File: src/rtl/key_sw_io_device_pkg.sv
// Shared constants for the KEY/SW input responder: register addresses,
// CTRL bit positions, idle input levels and the address-decode select type.
package io_pkg;

    localparam logic [31:0] KDATA_ADDR = 32'hF000_0010;
    localparam logic [31:0] SDATA_ADDR = 32'hF000_0014;
    localparam logic [31:0] KCTRL_ADDR = 32'hF000_0110;
    localparam logic [31:0] SCTRL_ADDR = 32'hF000_0114;

    localparam int unsigned READY_BIT   = 0;
    localparam int unsigned OVERRUN_BIT = 2;
    localparam int unsigned IE_BIT      = 8;

    localparam logic [3:0] KEY_IDLE = 4'hF;
    localparam logic [9:0] SW_IDLE  = '0;

    typedef enum logic [2:0] {
        SEL_NONE,
        SEL_KDATA,
        SEL_SDATA,
        SEL_KCTRL,
        SEL_SCTRL
    } regSel_t;

endpackage

File: src/rtl/key_sw_io_device_debouncer.sv
// Two-flop synchronizer plus counter debouncer for one input group;
// 'changed' is high during the cycle whose closing edge updates 'stable'.
module io_debouncer #(
    parameter int unsigned      WIDTH           = 4,
    parameter int unsigned      DEBOUNCE_CYCLES = 10000,
    parameter int unsigned      DEB_WIDTH       = 16,
    parameter logic [WIDTH-1:0] IDLE            = '0
) (
    input  logic             clk,
    input  logic             reset,
    input  logic [WIDTH-1:0] raw,
    output logic [WIDTH-1:0] stable,
    output logic             changed
);

    localparam logic [DEB_WIDTH-1:0] LAST = DEB_WIDTH'(DEBOUNCE_CYCLES - 1);

    logic [WIDTH-1:0]     sync1;
    logic [WIDTH-1:0]     sync2;
    logic [DEB_WIDTH-1:0] count;
    logic                 mismatch;

    assign mismatch = (sync2 != stable);
    assign changed  = mismatch && (count == LAST);

    always_ff @(posedge clk) begin
        if (reset) begin
            sync1  <= IDLE;
            sync2  <= IDLE;
            stable <= IDLE;
            count  <= '0;
        end else begin
            sync1 <= raw;
            sync2 <= sync1;
            if (!mismatch) begin
                count <= '0;
            end else if (changed) begin
                stable <= sync2;
                count  <= '0;
            end else begin
                count <= count + 1'b1;
            end
        end
    end

endmodule

File: src/rtl/key_sw_io_device.sv
// Memory-mapped read-side I/O: debounced KEY/SW data registers and sticky
// KCTRL/SCTRL status. Define IO_DEVICE_INTR_EN to enable IE bits and intr.
module key_sw_io_device
    import io_pkg::*;
#(
    parameter int unsigned      DBITS           = 32,
    parameter logic [DBITS-1:0] ADDR_KEY        = KDATA_ADDR,
    parameter logic [DBITS-1:0] ADDR_SW         = SDATA_ADDR,
    parameter logic [DBITS-1:0] ADDR_KCTRL      = KCTRL_ADDR,
    parameter logic [DBITS-1:0] ADDR_SCTRL      = SCTRL_ADDR,
    parameter int unsigned      DEBOUNCE_CYCLES = 10000,
    parameter int unsigned      DEB_WIDTH       = 16
) (
    input  logic             clk,
    input  logic             reset,
    input  logic [DBITS-1:0] addr,
    input  logic             rdEn,
    input  logic             wrtEn,
    input  logic [DBITS-1:0] wrtData,
    input  logic [3:0]       KEY,
    input  logic [9:0]       SW,
    output logic [DBITS-1:0] rdData,
    output logic             hit,
    output logic             intr
);

`ifdef IO_DEVICE_INTR_EN
    localparam bit INTR_EN = 1'b1;
`else
    localparam bit INTR_EN = 1'b0;
`endif

    logic [3:0] keyStable;
    logic [9:0] swStable;
    logic       keyChanged;
    logic       swChanged;
    regSel_t    sel;

    logic kReady, kOverrun, kIe;
    logic sReady, sOverrun, sIe;
    logic kRdClr, sRdClr, kWr, sWr;
    logic unusedWrt;

    io_debouncer #(
        .WIDTH(4), .DEBOUNCE_CYCLES(DEBOUNCE_CYCLES),
        .DEB_WIDTH(DEB_WIDTH), .IDLE(KEY_IDLE)
    ) keyDeb (
        .clk(clk), .reset(reset), .raw(KEY),
        .stable(keyStable), .changed(keyChanged)
    );

    io_debouncer #(
        .WIDTH(10), .DEBOUNCE_CYCLES(DEBOUNCE_CYCLES),
        .DEB_WIDTH(DEB_WIDTH), .IDLE(SW_IDLE)
    ) swDeb (
        .clk(clk), .reset(reset), .raw(SW),
        .stable(swStable), .changed(swChanged)
    );

    always_comb begin
        sel = SEL_NONE;
        if (addr == ADDR_KEY)        sel = SEL_KDATA;
        else if (addr == ADDR_SW)    sel = SEL_SDATA;
        else if (addr == ADDR_KCTRL) sel = SEL_KCTRL;
        else if (addr == ADDR_SCTRL) sel = SEL_SCTRL;
    end

    assign hit    = (sel != SEL_NONE);
    assign kRdClr = rdEn && (sel == SEL_KDATA);
    assign sRdClr = rdEn && (sel == SEL_SDATA);
    assign kWr    = wrtEn && (sel == SEL_KCTRL);
    assign sWr    = wrtEn && (sel == SEL_SCTRL);

    // Keys are active-low on the board; invert so a pressed key reads 1.
    always_comb begin
        rdData = '0;
        if (rdEn) begin
            unique case (sel)
                SEL_KDATA: rdData[3:0] = ~keyStable;
                SEL_SDATA: rdData[9:0] = swStable;
                SEL_KCTRL: begin
                    rdData[READY_BIT]   = kReady;
                    rdData[OVERRUN_BIT] = kOverrun;
                    rdData[IE_BIT]      = kIe;
                end
                SEL_SCTRL: begin
                    rdData[READY_BIT]   = sReady;
                    rdData[OVERRUN_BIT] = sOverrun;
                    rdData[IE_BIT]      = sIe;
                end
                default: rdData = '0;
            endcase
        end
    end

    // A new update wins over a same-edge data read: READY stays set and
    // OVERRUN is only raised when no clearing read accompanies the update.
    always_ff @(posedge clk) begin
        if (reset) begin
            kReady   <= 1'b0;
            kOverrun <= 1'b0;
            kIe      <= 1'b0;
        end else begin
            if (kWr) begin
                if (!wrtData[OVERRUN_BIT]) kOverrun <= 1'b0;
                kIe <= INTR_EN & wrtData[IE_BIT];
            end
            if (keyChanged) begin
                kReady <= 1'b1;
                if (kReady && !kRdClr) kOverrun <= 1'b1;
            end else if (kRdClr) begin
                kReady <= 1'b0;
            end
        end
    end

    always_ff @(posedge clk) begin
        if (reset) begin
            sReady   <= 1'b0;
            sOverrun <= 1'b0;
            sIe      <= 1'b0;
        end else begin
            if (sWr) begin
                if (!wrtData[OVERRUN_BIT]) sOverrun <= 1'b0;
                sIe <= INTR_EN & wrtData[IE_BIT];
            end
            if (swChanged) begin
                sReady <= 1'b1;
                if (sReady && !sRdClr) sOverrun <= 1'b1;
            end else if (sRdClr) begin
                sReady <= 1'b0;
            end
        end
    end

`ifdef IO_DEVICE_INTR_EN
    always_ff @(posedge clk) begin
        if (reset) intr <= 1'b0;
        else       intr <= (kReady & kIe) | (sReady & sIe);
    end
`else
    assign intr = 1'b0;
`endif

    assign unusedWrt = ^{wrtData[DBITS-1:IE_BIT], wrtData[IE_BIT-1:OVERRUN_BIT+1],
                         wrtData[OVERRUN_BIT-1:0]};

endmodule

File: config.mk
export PLATFORM = ihp-sg13g2
export DESIGN_NAME = key_sw_io_device
export DESIGN_NICKNAME = d
export VERILOG_FILES = /design/src/rtl/key_sw_io_device_pkg.sv /design/src/rtl/key_sw_io_device_debouncer.sv /design/src/rtl/key_sw_io_device.sv
export SDC_FILE = /design/constraint.sdc
export NUM_CORES = 1
export LEC_CHECK = 0
export BUFFER_PORTS_ARGS = -buffer_cell sg13g2_buf_2
export CORE_MARGIN = 20
export CORE_UTILIZATION = 25
export CTS_CLUSTER_SIZE = 6
export DETAILED_ROUTE_END_ITERATION = 6
export PLACE_DENSITY = 0.55
export SYNTH_ARGS = -nofsm -noshare
export SYNTH_HDL_FRONTEND = slang
export SYNTH_HIERARCHICAL = 1
export SYNTH_SLANG_ARGS = --single-unit
export TNS_END_PERCENT = 30
File: constraint.sdc
create_clock -name clk -period 1.44 [get_ports clk]
set_input_delay 0.072 -clock clk [delete_from_list [all_inputs] [get_ports clk]]
set_output_delay 0.072 -clock clk [all_outputs]
set_load 0.05 [all_outputs]
======== After elaboration in Yosys (flattened, before gate mapping) ========
Cells that the tools add are included.
word-level totals
  register bits after elaboration ......... 78
  bits in latches ......................... 0
  RAM bits ................................ 0
  memory bits (read-only) ................. 0
  bits of input ports ..................... 82
  output and inout port bits .............. 34
  logic and storage cells ................. 70
  memories ................................ 0
cells by class
  add/sub/neg operators ................... 2
  multiply operators ...................... 0
  divide/modulo/power cells ............... 0
  order comparisons ....................... 0
  eq/ne operators ......................... 12
  shift-type cells ........................ 0
  mux-type cells .......................... 24
  bitwise operators ....................... 3
  reductions and logical operators ........ 17
operator list
  operator               count
  $eq 32x32->1 const B   4
  $add 16x1->16 const B  2
  $eq 16x14->1 const B   2
  $mux 1                 14
  $mux 3                 4
  $mux 10                1
  $ne 10x10->1           1
  $logic_and 1x1->1      8
  $pmux 1 s4             2
  $eq 3x2->1 const B     2
  $reduce_or 3->1        2
  $mux 4                 1
  $ne 4x4->1             1
  $not 4->4              1
  $pmux 1 s2             2
  $reduce_and 2->1       2
  $reduce_bool 2->1      2
  $eq 3x1->1 const B     1
  $eq 3x3->1 const B     1
  $reduce_bool 3->1      1
  $logic_not 1->1        2
  $not 1->1              2

======== Depth between registers and ports, before layout ========
Gate-level depths: netlist of the first run.
  depth in word-level cells ............... 11
  depth in mapped cells ................... 8
  gate-level depth less buffers ........... 6

======== Modules after synthesis ========
Netlist of the first run, hierarchy kept.
by module, submodules not included
  module                 times used  cells each  area an instance (um^2)  seq. area each (um^2)
  io_debouncer (swDeb)   1           176         3672.3                   2253.5
  io_debouncer (keyDeb)  1           125         2424.0                   1371.7
  key_sw_io_device       1           97          1103.2                   196.0

======== Least setup slack after synthesis of the first run ========
OpenSTA, ideal clock, no wires.
  path kind ............................... input port to output port
  start ................................... input port addr[20]
  end ..................................... output port rdData[0]
  arrival ................................. 1.246 ns
  data required time ...................... 1.368 ns
  path slack .............................. 0.122 ns
  stages on the path ...................... 6
  buffers on the path ..................... 0
  cell sequence ........................... or4_1 -> nor4_2 -> nand4_1 -> inv_2 -> nand2_2 -> nor2b_1
between the ends
  cells in the longest elaborated chain, start to end .. 8
  elaborated cells on any way between the ends .. 14
  those cells by class .................... 8 x eq/ne; 6 x mux
RTL lines
  item                                      line                    text
  start: declaration                        key_sw_io_device.sv:16  input logic [DBITS-1:0] addr,
  $eq 32x32->1                              key_sw_io_device.sv:65  else if (addr == ADDR_SCTRL) sel = SEL_SCTRL;
  $mux 3                                    key_sw_io_device.sv:65
  $mux 3                                    key_sw_io_device.sv:64  else if (addr == ADDR_KCTRL) sel = SEL_KCTRL;
  $mux 3                                    key_sw_io_device.sv:63  else if (addr == ADDR_SW) sel = SEL_SDATA;
  $mux 3 (*)                                key_sw_io_device.sv:62  if (addr == ADDR_KEY) sel = SEL_KDATA;
  $eq 3x3->1, or another cell as far along  key_sw_io_device.sv:78  unique case (sel)
  $pmux 1 s4 (*)                            key_sw_io_device.sv:78
  $mux 10 (*)                               key_sw_io_device.sv:77  if (rdEn) begin
  end: declaration                          key_sw_io_device.sv:22  output logic [DBITS-1:0] rdData,
Mark *: on every way between the ends. The rest lies on a longest branch, timed or not.

======== Worst setup path after layout of the first run ========
  start ................................... register keyDeb.count[0]
  end ..................................... register keyDeb.count[8]
between the ends
  cells in the longest elaborated chain, start to end .. 3
  elaborated cells on any way between the ends .. 4
  those cells by class .................... 1 x add/sub; 1 x eq/ne; 2 x reduce/logical
RTL lines
  item                                                   line                              text
  start: declaration                                     key_sw_io_device_debouncer.sv:20  logic [DEB_WIDTH-1:0] count;
  start signal: assignment                               key_sw_io_device_debouncer.sv:41  count <= count + 1'b1;
  branches (longest 3 deep; another with $add 16x1->16)  --
Several ways; the timed one is not identified.
A chain may end at the register's enable or synchronous reset.

==> flow_summary.toml, run 1 <==
[setup_path]
cp-start-kind = "flip-flop"
worstPathRequired_ns = 1.61
slowest_stage = "and4_1"
crit_fanout = 8
crit_start = "keyDeb/count[0]"
slowest_delay_ns = 0.28
r2r-end = "keyDeb/count[8]"
crit_chain = "and4_1 -> and4_2 -> a221oi_1 -> buf_1 -> nor2b_2"
crit_buf_inv = 1
worstSetupEndpointType = "flip-flop"
rrSetupSlack_ns = 0.16
crit_type = "flip-flop to flip-flop"
timing.rr.start = "keyDeb/count[0]"
reg2reg_depth = 5
cp.arrival_ns = 1.45
crit_family = "simple AND/OR/NAND/NOR gates"

[synthesis]
yosysUniqueCellTypes = 39
yosysWarnings = 5
syn_inst = 398
syn_avg_cell_area_sq_um = 18.09
synth_seq_area_share_pct = 53.07
ys_ff_latch = 78
yosysTopAreaCellShare_pct = 53.07
ys.flop_type = "dfrbpq_1"
synthMostInstantiatedCell = "dfrbpq_1"
synth_area_leaders = "dfrbpq_1 (53%), xor2_1 (5.2%), nor2b_1 (3.9%), xnor2_1 (3.6%), buf_1 (2.9%)"
yosys.area.top_type = "dfrbpq_1"
syn_area_sq_um = 7200
synth_commonest_cells = "dfrbpq_1 (78), nor2b_1 (31), buf_1 (29)"

[route]
ant_nets = 0
finalWirelength_microns = 12230
vias_per_cell = 5.070
wl_per_cell_microns = 21.31
firstDrtPassIters = 4
first_iter_violations = 100
drc = 0
dr_total_vias = 2910

[timing]
min_period_over_period_pct = 88.68
fmax_mhz = 783.1
finalClockSkew_ns = 0.008195
holdWs_ns = 0.03820
finalSetupViolations = 0
drv_fanout = 1
slew_headroom_pct = 86.77
hold_viol = 0
rsz0062_at_grt = "false"
tightest_slew_ns = 0.3317
final_max_slew_viol_count = 0
fin_crit_ns = 1.277
setup_tns_ns = 0

[final_layout]
fillCellCount = 1831
diodes = 0
syn_to_final_growth_pct = 28.35
drive_gt1_share_pct = 17.94
stdcell_area_sq_um = 9241
nNetsFinal = 656
fin_util_pct = 32.79

[die]
initial_core_util_pct = 25.55
die_w_microns = 209.7
fp.dieH_microns = 209.7
n_tap_cell = 0
die_area_sq_um = 43970
core_sq_um = 28180
rows = 44
ios = 116

[clock_tree]
ctsLongestPathBuffers = 2
cts_root_buffer = "buf_8"
cts_setup_buffers = 0
hold_buffers = 14
clock_sinks = 78
clk_pin_slew_ns = 0.03
post_cts_resized = 0
htreeDepth = 4
cts_made_buffers = 17
clock_latency_ns = 0.29
tritoncts = "built"

[power_and_ir_drop]
power.density_nw_per_um2 = 604.8
clkPwrFrac_pct = 42.0
pwr-share-comb_pct = 5.0
p_leak_uw = 1.231
p_switching_uw = 861.6
seq_power_share_pct = 53.0
max-vdd-ir-drop_v = 0.009710
p_int_uw = 4726
p_sw_share_pct = 15.42

[place]
dp_hpwl_microns = 9840
port-buffer-count = 61
globalplace.congestion = 0.5866
place_area_sq_um = 8252

[global_route]
grt_pass1_vias = 3121
grt.overflow.total = 0
grt_first_pass_wirelength_microns = 19540
grt_use_total_pct = 3.854
antenna_found_initial = 0
grt_start_max_net_pins = 17

[status]
violations = "max-fanout violations"
status = "complete, but fails checks"

[min_path]
holdCritStartpoint = "reset"
hold_depth = 2
hold_end = "keyDeb/stable[2]"
worstHoldPathType = "primary input to flip-flop"

[run]
maxCapViolCount = 0
==> registers in the layout, indices dropped and copies added (netlist names), 4 cells and up <==
register,count
keyDeb/sync2,4
swDeb/sync1,10
swDeb/count,16
keyDeb/sync1,4
keyDeb/stable,4
swDeb/sync2,10
keyDeb/count,16
swDeb/stable,10
==> logic make-up (layout without fill, tap and decap cells) <==
logic type / count (synthesis) / count (layout) / synth area share [%]
AND/OR/NAND/NOR: 192 / 192 / 26.29
flip-flops: 78 / 78 / 53.07
buffers and inverters: 46 / 125 / 5.822
XOR/XNOR: 44 / 44 / 8.871
AO/OA/AOI/OAI: 29 / 29 / 3.730
multiplexers: 5 / 5 / 1.815
other: 4 / 101 / 0.4032
==> metal layers <==
metal   wire [microns]  share of wire (%)  up-vias  global-route usage [%]
Metal1               -                  -     1649                       -
Metal2            6681                 55     1223                   9.644
Metal3            5413                 44       38                   6.123
Metal4             137                1.1        0                 0.04018
Metal5               0                  0        -                       0
==> how the worst max path moves through the flow <==
stage | to | slack (ns) | depth (start not counted)
finish | keyDeb/count[8] | 0.16 | 5
global route | sOverrun | 0.02 | 7
CTS | rdData[0] | 0.11 | 9
detailed placement | rdData[0] | 0.12 | 9
global placement | rdData[2] | 0.14 | 9
floorplan | rdData[0] | 0.12 | 6
==> cells in the final DEF (no fill, tap or decap), types with 14 or more instances in the layout <==
master / instances
tiehi: 78
o21ai_1: 17
nor2_1: 21
and2_1: 15
nor4_1: 18
dfrbpq_1: 78
nor2b_1: 31
xor2_1: 26
xnor2_1: 18
buf_1: 22
buf_16: 16
buf_2: 62
dlygate4sd3_1: 14
nand3_1: 22
tielo: 23
==> through the flow <==
step	total power [uW]	instances	setup slack, ns
final	5589	574	0.1630
after CTS	5639	574	0.1127
after global placement	3234	541	0.1412
after floorplan	3191	495	0.1222
after global routing	5767	574	0.01725
after detailed placement	3239	541	0.1193
==> final cells by class <==
class                      instances  area [sq um]  share of cell area [%]
inverter                           8         45.36                  0.4909
tie                              101         733.0                   7.932
sequential                        78          3821                   41.35
timing repair buffer              98         950.7                   10.29
clock buffer                      17         749.3                   8.109
multi-input combinational        270          2930                   31.71
clock inverter                     2         10.89                  0.1178
==> power by group through the flow <==
stage | combinational [uW] | clock [uW] | sequential (uW)
global placement | 249 | 0 | 2980
global route | 308 | 2500 | 2960
finish | 282 | 2340 | 2960
detailed placement | 253 | 0 | 2990
CTS | 276 | 2400 | 2960
floorplan | 207 | 0 | 2980
Note: power is estimated with default switching activity, not from simulation.
==> run 2, diff against run 1 <==
Settings changed: SYNTH_HIERARCHICAL 1 to unset.
==> run 2 against run 1 <==
Against the previous run:
- the run still ends with max-fanout violations unresolved
- register-to-register slack barely moved
- sequential cell count did not move
- total power fell by 0.62%
- hold slack got worse by 0.020 ns
- synthesized cell count fell by 6.5%
- critical endpoint is now swDeb.stable[7]
- highest routed layer unchanged
==> flow_summary.toml, run 2 <==
[setup_path]
cp.arrival_ns = 1.45
worstSetupEndpointType = "flip-flop"
cp-start-kind = "flip-flop"
crit_type = "flip-flop to flip-flop"
worstPathRequired_ns = 1.61
crit_fanout = 8

[power_and_ir_drop]
p_int_uw = 4710
p_sw_share_pct = 15.18
seq_power_share_pct = 53.3
clkPwrFrac_pct = 42.3
p_switching_uw = 842.9
p_leak_uw = 1.114
max-vdd-ir-drop_v = 0.009816
pwr-share-comb_pct = 4.3
power.density_nw_per_um2 = 626.8

[clock_tree]
tritoncts = "built"
clock_latency_ns = 0.30
hold_buffers = 14
cts_root_buffer = "buf_8"
htreeDepth = 4
clk_pin_slew_ns = 0.03
post_cts_resized = 0
clock_sinks = 78
cts_setup_buffers = 0
cts_made_buffers = 17
ctsLongestPathBuffers = 2

[route]
dr_total_vias = 2519
ant_nets = 0
drc = 0
finalWirelength_microns = 10850
first_iter_violations = 67
wl_per_cell_microns = 19.80
vias_per_cell = 4.597
firstDrtPassIters = 4

[status]
violations = "max-fanout violations"
status = "complete, but fails checks"

[final_layout]
fillCellCount = 1672
nNetsFinal = 630
seq_area_sq_um = 3821
syn_to_final_growth_pct = 32.36
drive_gt1_share_pct = 16.24
multi_input_area_sq_um = 2540
diodes = 0
final_cell_mix = "dfrbpq_1 (78), tiehi (78), buf_2 (62)"
stdcell_count = 548
reg.largest.list = "keyDeb.count (16), swDeb.count (16)"

[global_route]
grt_use_total_pct = 3.674
grt_first_pass_wirelength_microns = 17420
antenna_found_initial = 0
grt_start_max_net_pins = 17
grt.overflow.total = 0
grt_pass1_vias = 2805

[timing]
min_period_over_period_pct = 88.82
slew_headroom_pct = 88.03
fin_crit_ns = 1.279
fmax_mhz = 781.8
final.setup.worst_slack_ns = 0.1609
tightest_slew_ns = 0.3002
rsz0062_at_grt = "false"
hold_viol = 0
setup_tns_ns = 0
final_max_slew_viol_count = 0
finalClockSkew_ns = 0.01450
drv_fanout = 1
holdWs_ns = 0.01779
finalSetupViolations = 0

[die]
initial_core_util_pct = 25.84
fp.dieH_microns = 203.6
die_area_sq_um = 41470
core_sq_um = 25910
die_w_microns = 203.6
n_tap_cell = 0
rows = 42
ios = 116

[synthesis]
yosysTopAreaCellShare_pct = 57.07
syn_area_sq_um = 6695
yosys.area.top_type = "dfrbpq_1"
synth_area_leaders = "dfrbpq_1 (57%), xor2_1 (5.4%), nor2_1 (5.0%), xnor2_1 (4.1%), buf_1 (3.5%)"
synth_seq_area_share_pct = 57.07
yosysUniqueCellTypes = 33
yosysWarnings = 1
synthMostInstantiatedCell = "dfrbpq_1"
synth_commonest_cells = "dfrbpq_1 (78), nor2_1 (46), buf_1 (32)"
syn_inst = 372
ys.flop_type = "dfrbpq_1"
syn_avg_cell_area_sq_um = 18.00
ys_ff_latch = 78

[place]
port-buffer-count = 61
dp_hpwl_microns = 8597
pre_cts_slack_ns = 0.1493
globalplace.congestion = 0.5093
placed_cells = 515

[run]
maxCapViolCount = 0

[min_path]
worstHoldPathType = "primary input to flip-flop"
[run 2: cell types whose count changed in the layout (fill, tap and decap cells not counted), sizes merged, moves of 7 or more]
cell	previous run	this run
nor4	19	10
nand2b	7	14
nand2	13	26
nor2	32	47
nor2b	33	22
o21ai	17	6
nand3	22	9
[run 2: routing by layer]
| metal | vias to the layer above | share of wire [%] | wire length, microns | track usage, % |
|---|---|---|---|---|
| Metal5 | - | 0 | 0 | 0 |
| Metal1 | 1504 | - | - | - |
| Metal2 | 1009 | 63 | 6886 | 9.836 |
| Metal4 | 0 | 0.16 | 17 | 0 |
| Metal3 | 6 | 36 | 3947 | 5.367 |
[run 2: layout make-up]
cell class | count | area share [%]
repair buffers | 93 | 10.69
flip-flops and latches | 78 | 43.12
tie cells | 101 | 8.272
clock buffers | 17 | 8.456
multi-input cells | 246 | 28.67
clock inverters | 2 | 0.1229
inverters | 11 | 0.6757
[run 2: logic make-up after synthesis]
kind of cell	after synthesis	synth area share, %
AOI/OAI and AO/OA	20	2.710
xor gates and xnor gates	44	9.539
buffers and inverters	46	4.770
DFF	78	57.07
muxes	4	1.680
other	2	0.2168
and+or+nand+nor	178	24.01
[run 2: critical path, cell delays in order, from the launching register on]
cell and delay, ns:
dfrbpq_1 0.21, xor2_1 0.12, nor4_1 0.20, nand4_1 0.18, nor2b_2 0.16, buf_2 0.12, nand2b_1 0.10, a21oi_1 0.07
[run 2: path summary, 6_finish.rpt]
kind	startpoint	endpoint	slack (ns)	depth (start not counted)
setup reg to reg	swDeb.stable[3]	swDeb.stable[7]	0.16	7
setup / recovery	swDeb.stable[3]	swDeb.stable[7]	0.16	7
hold / removal	reset	kOverrun	0.02	4
hold reg to reg	swDeb.sync1[8]	swDeb.sync2[8]	0.26	1
[run 2: through the flow]
stage / power, uW / util, % / area, sq um
2_1_floorplan: 3146 / - / 7414
3_3_place_gp: 3194 / 30.39 / 7873
3_5_place_dp: 3199 / 30.39 / 7873
4_1_cts: 5617 / 34.20 / 8862
5_1_grt: 5731 / 34.20 / 8862
6_report: 5554 / 34.20 / 8862
[run 2: power by group through the flow]
stage	Combinational [uW]	Sequential, uW	Clock [uW]
CTS	236	2960	2420
global placement	210	2980	0
global route	266	2960	2500
floorplan	164	2980	0
detailed placement	214	2990	0
finish	242	2960	2350
==> run 3, diff against run 2 <==
Settings changed: ABC_AREA set to 1, CORE_UTILIZATION 25 to 52, PLACE_DENSITY 0.55 to 0.92.
==> run 3 against run 2 <==
Against the previous run:
- die area fell by 44%
- count of clock-buffer cells in the layout did not move
- highest routed layer unchanged
- the run ends with max-fanout violations, negative setup slack unresolved
- combinational power rose by 9.1%
- total power fell by 18%
- fmax fell by 13%
- hold slack improved by 0.066 ns
- critical endpoint is now keyDeb.count[15]
- clock skew fell by 0.010 ns
- largest cell class unchanged
- sequential power barely moved
- utilization rose by 38 points
==> flow_summary.toml, run 3 <==
[synthesis]
synth_commonest_cells = "dfrbpq_1 (78), inv_1 (57), nor2_1 (53)"
yosysUniqueCellTypes = 23
syn_area_sq_um = 6633
synthMostInstantiatedCell = "dfrbpq_1"
syn_avg_cell_area_sq_um = 16.02
synth_area_leaders = "dfrbpq_1 (58%), nor2_1 (5.8%), nor3_1 (4.9%), inv_1 (4.7%), nor2b_1 (3.6%)"
yosysWarnings = 1
synth_seq_area_share_pct = 57.60
yosysTopAreaCellShare_pct = 57.60
ys.flop_type = "dfrbpq_1"
ys_ff_latch = 78
syn_inst = 414
yosys.area.top_type = "dfrbpq_1"

[final_layout]
fin_util_pct = 72.58
fillCellCount = 514
seq_area_sq_um = 3825
diodes = 0
reg.largest.list = "keyDeb.count (16), swDeb.count (16)"
drive_gt1_share_pct = 19.04
multi_input_area_sq_um = 2324
stdcell_count = 625
stdcell_area_sq_um = 8936
nNetsFinal = 707
syn_to_final_growth_pct = 34.71
final_cell_mix = "tiehi (78), dfrbpq_1 (76), inv_1 (57)"
final_common_cell = "tiehi"

[die]
die_area_sq_um = 23390
initial_core_util_pct = 53.88
fp.dieH_microns = 152.9
n_tap_cell = 0
rows = 29
ios = 116
die_w_microns = 152.9
core_sq_um = 12310

[setup_path]
worstPathRequired_ns = 1.64
cp.arrival_ns = 1.67
worstSetupEndpointType = "flip-flop"
cp_common_cell = "nor3_2"
slowest_delay_ns = 0.20
crit_type = "flip-flop to flip-flop"
cp-start-kind = "flip-flop"
crit_chain = "nand2_2 -> nor3_2 -> nand4_1 -> nor3_2 -> nand3_1 -> nor3_2 -> nand2_2 -> nand2b_1 -> nor2b_1"
slowest_stage = "dfrbpq_2"
crit_fanout = 4

[route]
metal3_length_microns = 4916
drc = 0
wl_per_cell_microns = 21.32
vias_per_cell = 5.179
first_iter_violations = 192
firstDrtPassIters = 4
finalWirelength_microns = 13320
dr_total_vias = 3237
wl_metal2_microns = 7581
topRoutingLayerUsed = "Metal4"
wl_metal4_microns = 827
ant_nets = 0

[clock_tree]
clock_latency_ns = 0.33
clock_sinks = 78
clk_pin_slew_ns = 0.03
cts_root_buffer = "buf_4"
ctsLongestPathBuffers = 2
tritoncts = "built"
htreeDepth = 4
cts_made_buffers = 17

[timing]
tightest_slew_ns = 0.2510
min_period_over_period_pct = 102.2
fin_crit_ns = 1.472
slew_headroom_pct = 89.99
fmax_mhz = 679.2
final.setup.worst_slack_ns = -0.03238
rsz0062_at_grt = "true"
finalClockSkew_ns = 0.004325
drv_fanout = 1
hold_viol = 0
finalSetupViolations = 2
final_max_slew_viol_count = 0
holdWs_ns = 0.08378

[global_route]
grt_first_pass_wirelength_microns = 19430
grt_use_total_pct = 7.368
grt_pass1_vias = 3003
grt_start_max_net_pins = 17
antenna_found_initial = 0
grt.overflow.total = 0

[min_path]
worstHoldPathType = "primary input to flip-flop"

[place]
port-buffer-count = 61
pre_cts_slack_ns = 0.02724
place_area_sq_um = 7860
placed_cells = 566
globalplace.congestion = 0.5883
dp_hpwl_microns = 9617

[run]
maxCapViolCount = 0

[power_and_ir_drop]
max-vdd-ir-drop_v = 0.006393
power.density_nw_per_um2 = 512.7
p_leak_uw = 0.2780

[status]
status = "complete, but fails checks"
violations = "max-fanout violations, negative setup slack"
[run 3: area by class of cell]
class	count	share of cell area, %
tie cells	101	8.203
inverters	58	3.756
clock inverters	2	0.1218
repair buffers	125	14.72
clock buffers	17	4.386
flip-flops and latches	78	42.80
multi-input cells	244	26.01
[run 3: kinds of logic (layout without fill, tap and decap cells)]
kind of cell,count (synthesis),after routing,synth area share (%)
other,2,101,0.2188
AND/OR/NAND/NOR,189,189,25.14
AO/OA/AOI/OAI,42,42,5.744
buffers and inverters,90,202,8.452
XOR/XNOR,13,13,2.845
flip-flops,78,78,57.60
[run 3: final timing paths]
| path | startpoint | end | slack, ns | cells past startpoint |
|---|---|---|---|---|
| worst max-delay path | keyDeb.count[0] | keyDeb.count[15] | -0.03 | 9 |
| worst min-delay path | wrtEn | kOverrun | 0.08 | 4 |
| worst max register to register | keyDeb.count[0] | keyDeb.count[15] | -0.03 | 9 |
| worst min register to register | swDeb.sync1[1] | swDeb.sync2[1] | 0.25 | 1 |
[run 3: worst max-delay path: cells and delay by family, from the launching register on]
| kind | cells | cell delay [ns] |
|---|---|---|
| flip-flops | 1 | 0.20 |
| AND/OR/NAND/NOR | 9 | 1.14 |
[run 3: report_power, final]
part / internal [uW] / total (uW) / switching (uW)
Clock: 839 / 1360 / 521
Sequential: 2940 / 2960 / 14.4
Combinational: 103 / 264 / 161
[run 3: metrics by stage]
step | TNS [ns] | power, uW
floorplan | 0 | 3139
global placement | 0 | 3185
detailed placement | 0 | 3195
CTS | 0 | 4583
global route | -1.290 | 4705
finish | -0.05614 | 4582
[run 3: layer usage]
layer	vias to the layer above	GRT usage, %
Metal1	1692	-
Metal2	1421	20.78
Metal3	124	9.792
Metal4	0	0.3119
Metal5	-	0
[run 3: repair_timing]
item / 4_1_cts / 5_1_grt
hold endpoints to repair: 15 / 0
hold buffers: 15 / 0
gates resized for setup: 0 / 43
setup buffers: 0 / 25
endpoints found under the setup margin: 0 / 39
